[src/rtl/xs3_pkg.sv]
`default_nettype none
// +--------------------------------------------------------------------+
// | xs3_pkg : shared constants and state encoding for xs3_to_bin_seq   |
// | Revision: 1.0                                                      |
// +--------------------------------------------------------------------+
package xs3_pkg;

  localparam int NDIG_DEF   = 4;
  localparam int OUT_W_DEF  = 14;

  localparam int XS3_OFFSET = 3;
  localparam int XS3_MIN    = 3;
  localparam int XS3_MAX    = 12;
  localparam int BCD_MAX    = 9;

  typedef enum logic [1:0] {
    IDLE = 2'd0,
    CONV = 2'd1,
    DONE = 2'd2
  } state_t;

endpackage
`default_nettype wire

[src/rtl/xs3_digit_dec.sv]
`default_nettype none
// +--------------------------------------------------------------------+
// | xs3_digit_dec : one excess-3 / BCD digit to its value + invalid    |
// | Revision: 1.0                                                      |
// +--------------------------------------------------------------------+
module xs3_digit_dec
  import xs3_pkg::*;
(
  input  logic [3:0] code,
  input  logic       mode,
  output logic [3:0] value,
  output logic       invalid
);

  // Invalid digits contribute zero so the accumulator stays well defined.
  always_comb begin
    value   = 4'd0;
    invalid = 1'b0;
    if (mode) begin
      invalid = (code > 4'(BCD_MAX));
      value   = invalid ? 4'd0 : code;
    end else begin
      invalid = (code < 4'(XS3_MIN)) || (code > 4'(XS3_MAX));
      value   = invalid ? 4'd0 : (code - 4'(XS3_OFFSET));
    end
  end

endmodule
`default_nettype wire

[src/rtl/xs3_to_bin_seq.sv]
`default_nettype none
// +--------------------------------------------------------------------+
// | xs3_to_bin_seq : serial MSD-first excess-3/BCD to binary converter |
// | Revision: 1.0                                                      |
// +--------------------------------------------------------------------+
module xs3_to_bin_seq
  import xs3_pkg::*;
#(
  parameter int NDIG  = NDIG_DEF,
  parameter int OUT_W = OUT_W_DEF
) (
  input  logic              clk,
  input  logic              rst,
  input  logic              in_valid,
  output logic              in_ready,
  input  logic [4*NDIG-1:0] code_in,
  input  logic              mode,
  output logic              out_valid,
  input  logic              out_ready,
  output logic [OUT_W-1:0]  bin_out,
  output logic              err,
  output logic              busy
);

  localparam int                CNT_W    = (NDIG > 1) ? $clog2(NDIG) : 1;
  localparam logic [CNT_W-1:0]  LAST_IDX = CNT_W'(NDIG - 1);

  state_t             r_state;
  logic [4*NDIG-1:0]  r_word;
  logic               r_mode;
  logic [CNT_W-1:0]   r_cnt;
  logic [OUT_W-1:0]   r_acc;
  logic               r_err_acc;
  logic               r_in_ready;
  logic               r_out_valid;
  logic               r_busy;
  logic [OUT_W-1:0]   r_bin;
  logic               r_err;

  logic [3:0]         w_val;
  logic               w_inv;
  logic [OUT_W-1:0]   w_next;

  // The captured word shifts left each digit, so the top nibble is always current.
  xs3_digit_dec u_dec (
    .code    (r_word[4*NDIG-1 -: 4]),
    .mode    (r_mode),
    .value   (w_val),
    .invalid (w_inv)
  );

  assign w_next = OUT_W'(r_acc * OUT_W'(10)) + OUT_W'(w_val);

  always_ff @(posedge clk or posedge rst) begin
    if (rst) begin
      r_state     <= IDLE;
      r_word      <= '0;
      r_mode      <= 1'b0;
      r_cnt       <= '0;
      r_acc       <= '0;
      r_err_acc   <= 1'b0;
      r_in_ready  <= 1'b0;
      r_out_valid <= 1'b0;
      r_busy      <= 1'b0;
      r_bin       <= '0;
      r_err       <= 1'b0;
    end else begin
      case (r_state)
        IDLE: begin
          r_in_ready <= 1'b1;
          if (in_valid && r_in_ready) begin
            r_word     <= code_in;
            r_mode     <= mode;
            r_acc      <= '0;
            r_err_acc  <= 1'b0;
            r_cnt      <= LAST_IDX;
            r_in_ready <= 1'b0;
            r_busy     <= 1'b1;
            r_state    <= CONV;
          end
        end
        CONV: begin
          r_acc     <= w_next;
          r_err_acc <= r_err_acc | w_inv;
          r_word    <= r_word << 4;
          r_cnt     <= r_cnt - 1'b1;
          if (r_cnt == '0) begin
            r_bin       <= w_next;
            r_err       <= r_err_acc | w_inv;
            r_out_valid <= 1'b1;
            r_state     <= DONE;
          end
        end
        DONE: begin
          // in_ready returns the cycle after the drain, never alongside it.
          if (out_ready) begin
            r_out_valid <= 1'b0;
            r_busy      <= 1'b0;
            r_in_ready  <= 1'b1;
            r_state     <= IDLE;
          end
        end
        default: begin
          r_out_valid <= 1'b0;
          r_busy      <= 1'b0;
          r_in_ready  <= 1'b0;
          r_state     <= IDLE;
        end
      endcase
    end
  end

  assign in_ready  = r_in_ready;
  assign out_valid = r_out_valid;
  assign bin_out   = r_bin;
  assign err       = r_err;
  assign busy      = r_busy;

endmodule
`default_nettype wire

[config.mk]
export PLATFORM = asap7
export DESIGN_NAME = xs3_to_bin_seq
export DESIGN_NICKNAME = d
export VERILOG_FILES = /design/src/rtl/xs3_pkg.sv /design/src/rtl/xs3_digit_dec.sv /design/src/rtl/xs3_to_bin_seq.sv
export SDC_FILE = /design/constraint.sdc
export NUM_CORES = 1
export LEC_CHECK = 0
export BUFFER_PORTS_ARGS = -buffer_cell BUFx2_ASAP7_75t_R
export CAP_MARGIN = 20
export CELL_PAD_IN_SITES_DETAIL_PLACEMENT = 0
export CELL_PAD_IN_SITES_GLOBAL_PLACEMENT = 1
export CORE_UTILIZATION = 49
export CORNER = TC
export CTS_CLUSTER_DIAMETER = 20
export DETAILED_ROUTE_END_ITERATION = 10
export GPL_TIMING_DRIVEN = 0
export HOLD_SLACK_MARGIN = 3.0
export PLACE_DENSITY = 0.95
export REMOVE_ABC_BUFFERS = 1
export SYNTH_ARGS = -nofsm -noshare
export SYNTH_HDL_FRONTEND = slang
export SYNTH_SLANG_ARGS = --single-unit
export TNS_END_PERCENT = 5
[constraint.sdc]
# times in ps, capacitances in fF
create_clock -name clk -period 751 [get_ports clk]
set_clock_uncertainty 10 [all_clocks]
set_input_delay 150.2 -clock clk [delete_from_list [all_inputs] [get_ports clk]]
set_output_delay 150.2 -clock clk [all_outputs]
set_load 1 [all_outputs]
==> reports/qor.csv, run 1 <==
stage,metric,value,unit
yosys,yosysSeqAreaShare,0.368,
worst_setup_path,critPathMaxFanout,10,
sta,slew_viol_final,0,
sta,period_share,0.749,
routing,routed_wl,932,µm
final_layout,fin_nets,501,
clock_tree,cts_buffer_depth,2,
hold_path,min_path_type,register to register,
worst_setup_path,cp_data_arrival_time,596,ps
routing,num_vias,3719,
clock_tree,h-tree-depth,2,
die,ios,39,
yosys,synthCells,396,
routing,wl_m2,356,µm
outcome,status,"finished, final reports clean",
yosys,synthTopCellsByCount,"DFFASRHQNx1, INVx1, NAND2x1",
routing,highest_layer,M5,
die,dieWidth,12.6,µm
routing,wl_m4,87,µm
clock_tree,cts.sinks,53,
routing,drtPass1Iterations,4,
clock_tree,clk_pin_slew,50,ps
yosys,synth.distinct_cells,35,
pwr,peakVddDrop,3780,µV
final_layout,stdcell_count,552,
place,gp_congestion,0.538,
yosys,ys.flop_type,DFFASRHQNx1,
clock_tree,cts_tree,done,
clock_tree,cts_setup_buffers,0,
grt,track_usage,0.0728,
pwr,p_leak,40.1,nW
place,placed_area,61.2,µm²
sta,slew_headroom,0.357,
yosys,yosysTopAreaCell,DFFASRHQNx1,
pwr,finalPower,0.670,mW
clock_tree,clock_latency,59,ps
worst_setup_path,crit_slowest_cell,FAx1,
routing,dr_wl_m3,471,µm
clock_tree,cts_buffers,5,
grt,grt_pass1_vias,3572,
yosys,synth_area,54.6,µm²
routing,drtAntennaViolNets,0,
final_layout,drive_gt1_frac,0.355,
place,portBuffers,38,
clock_tree,clock-root-buffer,BUFx2,
job,drv_cap,0,
die,start_util,0.506,
die,fp.coreArea,108,µm²
routing,viasPerCell,6.74,
grt,grt_pass1_wl,1.58,mm
clock_tree,hold_buffers,0,
yosys,async_flop_share,1.00,
worst_setup_path,cp-start-kind,register,
sta,final-hold-violation-count,0,
worst_setup_path,worstPathCellList,INVx1 > FAx1 > INVx1 > OA211x2 > OR3x1 > AND5x1 > OR5x1 > OA211x2 > AND4x2 > XNOR2x1 > OA21x2,
yosys,synth.most_common_cell,DFFASRHQNx1,
worst_setup_path,critPathKind,register to register,
die,die_area,158,µm²
worst_setup_path,critPathMaxStageDelay,101,ps
final_layout,area_growth,13.2,%
sta,fin_crit,562,ps
clock_tree,cts.repair.resized,0,
worst_setup_path,worstPathRequired,785,ps
yosys,ys_ff_latch,53,
yosys,avgSynthCellArea,0.138,µm²
final_layout,design_area,61.8,µm²
sta,fmax,1.78,GHz
die,rows,38,
grt,grt_overflow,0,
worst_setup_path,endpoint_kind,register,
yosys,yosys.area.top_type_share,0.368,
place,dp_cells,544,
sta,rsz0062_at_grt,no,
grt,grt_max_degree,25,
final_layout,diodes,0,
routing,detail_route.wl_per_cell,1.69,µm
routing,drc,0,
yosys,yosysWarnings,1,
routing,drtIter0Drc,131,
sta,finalSetupTns,0,ps
sta,tightest_slew,206,ps
place,hpwl,721,µm
pwr,powerDensity,10800,nW/µm²
yosys,yosys-top-cells-area,"DFFASRHQNx1, XNOR2x2, NAND2x1",
final_layout,final_util,0.572,
sta,finalSetupViolCount,0,
die,fp.dieH,12.6,µm
[state kept, by name, indices dropped and copies added, names as in the netlist]
signal     count
r_state        2
r_cnt          2
r_word        16
r_err_acc      1
out_valid      1
bin_out       14
err            1
busy           1
r_mode         1
r_acc         13
in_ready       1
[cell families after synthesis]
logic type               share of synthesized area
AO/OA/AOI/OAI                                0.252
XOR/XNOR                                     0.106
adder cells (fa/ha/maj)                     0.0211
buffers and inverters                       0.0723
flip-flops                                   0.368
other                                     0.000800
AND/OR/NAND/NOR                              0.180
[report_power, final]
group          internal (mW)  switching [mW]
logic                  0.227           0.214
clock network        0.00963          0.0271
registers              0.140          0.0530
[placed cells by master (no fill, tap or decap), drive strengths merged, types with 8 or more instances in the layout]
cell type,count
AO21,17
NAND2,30
TIEHI,53
OA211,21
AOI21,17
XNOR2,28
NOR2,26
AND3,10
DFFASRHQN,53
OAI22,11
BUF,48
OR2,10
XOR2,8
AND2,19
INV,54
OA21,23
[worst max-delay path: cells and delay by family, from the launching register on]
kind / cells / cell delay, ps
simple gates: 4 / 137
xor+xnor: 1 / 12
compound gates: 3 / 109
buf+inv: 2 / 78
fa+ha+maj: 1 / 101
flops: 1 / 99
[stage by stage]
stage	hold slack, ps	setup WS (ps)
after floorplan	45.1	238
after global placement	46.7	198
after detailed placement	47.3	198
after CTS	44.5	190
after global routing	46.9	169
final	44.2	189
[path summary, 6_finish.rpt]
check,from,endpoint,slack [ps],cells after the start
max in group asynchronous,rst,r_acc[12],562,4
hold reg to reg,r_word[9],r_word[9],44,1
setup reg to reg,r_acc[7],bin_out[13],189,11
min in group asynchronous,rst,busy,79,2
setup / recovery,r_acc[7],bin_out[13],189,11
hold / removal,r_word[9],r_word[9],44,1
[final cells by class]
type                            instances  area [µm²]
Clock buffer                            6       0.437
Clock inverter                          2       0.175
Fill cell                             560        46.2
Inverter                               52        2.29
Multi-Input combinational cell        268        30.6
Sequential cell                        53        20.1
Tap cell                               76        2.22
Tie cell                               53        2.32
Timing Repair Buffer                   42        3.76
[metal layers]
metal	up-vias	track usage
M7	-	0
M6	0	0
M5	0	0.0153
M4	17	0.0214
M3	205	0.149
M2	2068	0.169
M1	1429	-
No activity file was read; power rests on OpenSTA's default activity.
==> run 2, diff against run 1 <==
--- a/config.mk
+++ b/config.mk
@@ -9,13 +9,13 @@
 export CAP_MARGIN = 20
 export CELL_PAD_IN_SITES_DETAIL_PLACEMENT = 0
 export CELL_PAD_IN_SITES_GLOBAL_PLACEMENT = 1
-export CORE_UTILIZATION = 49
+export CORE_UTILIZATION = 44
 export CORNER = TC
 export CTS_CLUSTER_DIAMETER = 20
 export DETAILED_ROUTE_END_ITERATION = 10
 export GPL_TIMING_DRIVEN = 0
 export HOLD_SLACK_MARGIN = 3.0
-export PLACE_DENSITY = 0.95
+export PLACE_DENSITY = 0.91
 export REMOVE_ABC_BUFFERS = 1
 export SYNTH_ARGS = -nofsm -noshare
 export SYNTH_HDL_FRONTEND = slang
==> constraint.sdc (replaced) <==
# times in ps, capacitances in fF
create_clock -name clk -period 480 [get_ports clk]
set_clock_uncertainty 10 [all_clocks]
set_input_delay 96 -clock clk [delete_from_list [all_inputs] [get_ports clk]]
set_output_delay 96 -clock clk [all_outputs]
set_load 1 [all_outputs]
==> run 2 against run 1 <==
Register-to-register slack got worse by 180 ps. Global-route usage down 0.33 points. Worst hold slack worse by 4.2 ps. Routed wire length increased by 5.3%. Via count grew 2.1%. Clock power increased by 100%. Fmax up 19%. Final cell count rose by 2.2%. Sequential share of layout area shrank 0.53 points. Sequential power rose by 52%. Combinational power rose by 63%. Critical path type unchanged. First-iteration DRC count is 26% lower. Largest cell class unchanged.
==> reports/qor.csv, run 2 (synthesis gave the netlist of run 1 again) <==
stage,metric,value,unit,change
place,placed_area,61.2,µm²,unchanged
final_layout,regMostFlops,r_word,,
worst_setup_path,crit_top_cell,OA211x2,,
sta,fmax,2.12,GHz,+19%
clock_tree,cts_tree,done,,
sta,holdWs,40.0,ps,-4.19 ps
final_layout,area_growth,15.0,%,
place,gp_congestion,0.579,,+7.6%
worst_setup_path,cp_data_arrival_time,505,ps,-91 ps
routing,drc,0,,unchanged
worst_setup_path,rr_worst_depth,11,,unchanged
die,die_area,173,µm²,+9.5%
final_layout,design_area,62.9,µm²,+1.7%
grt,grt_overflow,0,,unchanged
worst_setup_path,reg2reg_slack,8,ps,-180 ps
final_layout,largest_reg_flops,16,,unchanged
pwr,peakVddDrop,6260,µV,+66%
outcome,status,"finished, final reports clean",,
clock_tree,clk_pin_slew,30,ps,-20 ps
worst_setup_path,r2r-start,r_acc[6],,
die,start_util,0.457,,-0.0487
clock_tree,h-tree-depth,2,,unchanged
worst_setup_path,critPathKind,register to register,,
pwr,p_leak,41.5,nW,+3.5%
hold_path,hp-start,code_in[0],,
sta,tightest_slew,201,ps,-4.55 ps
pwr,powerDensity,17300,nW/µm²,+59%
grt,grt_pass1_wl,1.64,mm,+3.5%
grt,track_usage,0.0695,,-0.00332
die,rows,40,,+5.3%
final_layout,stdcell_count,564,,+2.2%
die,dieWidth,13.1,µm,+4.6%
die,ios,39,,unchanged
worst_setup_path,crit_slowest_cell,DFFASRHQNx1,,
hold_path,min_to,r_word[0],,
clock_tree,cts_buffer_depth,2,,unchanged
sta,slew_headroom,0.371,,+0.0142
final_layout,nFillCells,656,,+17%
worst_setup_path,r2r_end,bin_out[13],,
sta,fin_crit,472,ps,-91.0 ps
routing,viasPerCell,6.73,,about the same
clock_tree,cts_buffers,5,,unchanged
sta,period_share,0.982,,+0.233
die,fp.coreArea,120,µm²,+11%
worst_setup_path,cp-start-kind,register,,
sta,final-hold-violation-count,0,,unchanged
sta,fin_ws,8.49,ps,-180 ps
clock_tree,clock_latency,60,ps,about the same
grt,grt_pass1_vias,3597,,+0.70%
routing,drtAntennaViolNets,0,,unchanged
sta,rsz0062_at_grt,no,,
place,hpwl,726,µm,+0.72%
clock_tree,cts.sinks,53,,unchanged
worst_setup_path,endpoint_kind,register,,
worst_setup_path,worstPathRequired,513,ps,-271 ps
final_layout,drive_gt1_frac,0.370,,+0.0148
clock_tree,clock-root-buffer,BUFx4,,
sta,slew_viol_final,0,,unchanged
hold_path,min_path_type,input port to register,,
routing,num_vias,3797,,+2.1%
final_layout,fin_nets,509,,+1.6%
routing,routed_wl,981,µm,+5.3%
place,portBuffers,38,,unchanged
worst_setup_path,critPathMaxStageDelay,74,ps,-27 ps
die,fp.dieH,13.1,µm,+4.6%
final_layout,diodes,0,,unchanged
sta,finalSetupViolCount,0,,unchanged
grt,grt_max_degree,30,,+20%
final_layout,final_cell_mix,"DFFASRHQNx1, TIEHIx1, INVx1, BUFx2, NAND2x1",,
hold_path,min_path_cells,2,,+1
routing,drtPass1Iterations,4,,unchanged
worst_setup_path,worstPathCellList,NOR2x1 > FAx1 > INVx1 > OA211x2 > OR3x1 > AND5x1 > OR5x1 > OA211x2 > AND4x2 > XNOR2x1 > OA21x2,,
routing,detail_route.wl_per_cell,1.74,µm,+3.0%
place,dp_slack,-74.5,ps,-273 ps
job,drv_cap,0,,unchanged
worst_setup_path,critPathMaxFanout,3,,-7
routing,drtIter0Drc,97,,-26%
place,dp_cells,548,,+0.74%
pwr,finalPower,1.09,mW,+62%
[run 2: cell count changes in the layout (fill, tap and decap cells not counted), moves of 2 or more]
cell,delta
BUFx3,+8
INVx2,+2
BUFx4,+5
INVx1,-2
BUFx2,-5
[run 2: stage by stage]
step / TNS [ps] / utilization
floorplan: -133 / -
global placement: -922 / 0.505
detailed placement: -420 / 0.512
CTS: 0 / 0.524
global route: 0 / 0.526
finish: 0 / 0.526
[run 2: power by group]
part | internal (mW) | total, mW | switching, mW
Clock | 0.0313 | 0.0738 | 0.0425
Combinational | 0.368 | 0.720 | 0.352
Sequential | 0.220 | 0.293 | 0.0729
Total | 0.619 | 1.09 | 0.467
[run 2: per-layer routing]
| metal | track usage | wire (µm) | vias to the layer above |
|---|---|---|---|
| M6 | 0 | 0 | 0 |
| M4 | 0.0221 | 77 | 17 |
| M1 | - | - | 1445 |
| M3 | 0.144 | 506 | 184 |
| M2 | 0.156 | 379 | 2151 |
| M5 | 0.0156 | 18 | 0 |
| M7 | 0 | 0 | - |
[run 2: worst max path at each step]
stage | cells past startpoint | startpoint | endpoint | slack [ps]
detailed placement | 11 | r_acc[7] | bin_out[13] | -74
CTS | 11 | r_acc[4] | bin_out[13] | 4
global placement | 4 | r_state[1] | bin_out[3] | -72
floorplan | 11 | r_acc[5] | bin_out[13] | -33
finish | 11 | r_acc[6] | bin_out[13] | 8
global route | 11 | r_acc[7] | bin_out[13] | 1
[run 2: layout make-up]
class / instances / area (µm²) / share of cell area
tap: 80 / 2.33 / 0.0371
clock buffer: 7 / 0.787 / 0.0125
clock inverter: 1 / 0.117 / 0.00186
inverter: 52 / 2.32 / 0.0369
sequential: 53 / 20.1 / 0.320
tie: 53 / 2.32 / 0.0369
timing repair buffer: 50 / 4.34 / 0.0691
multi-input combinational: 268 / 30.6 / 0.486
[run 2: repair_timing]
| item | 4_1_cts | 5_1_grt |
|---|---|---|
| endpoints found under the setup margin | 8 | 3 |
| setup buffers | 6 | 2 |
| resized for setup | 0 | 2 |
| hold buffers | 0 | 0 |
| pin swaps | 2 | 3 |
[run 2: worst max-delay path: cells and delay by family, from the launching register on]
| kind | cells | cell delay (ps) |
|---|---|---|
| buffers and inverters | 1 | 24 |
| adders and majority gates | 1 | 66 |
| and+or+nand+nor | 5 | 162 |
| AOI/OAI and AO/OA | 3 | 107 |
| xor gates and xnor gates | 1 | 12 |
| DFF | 1 | 74 |
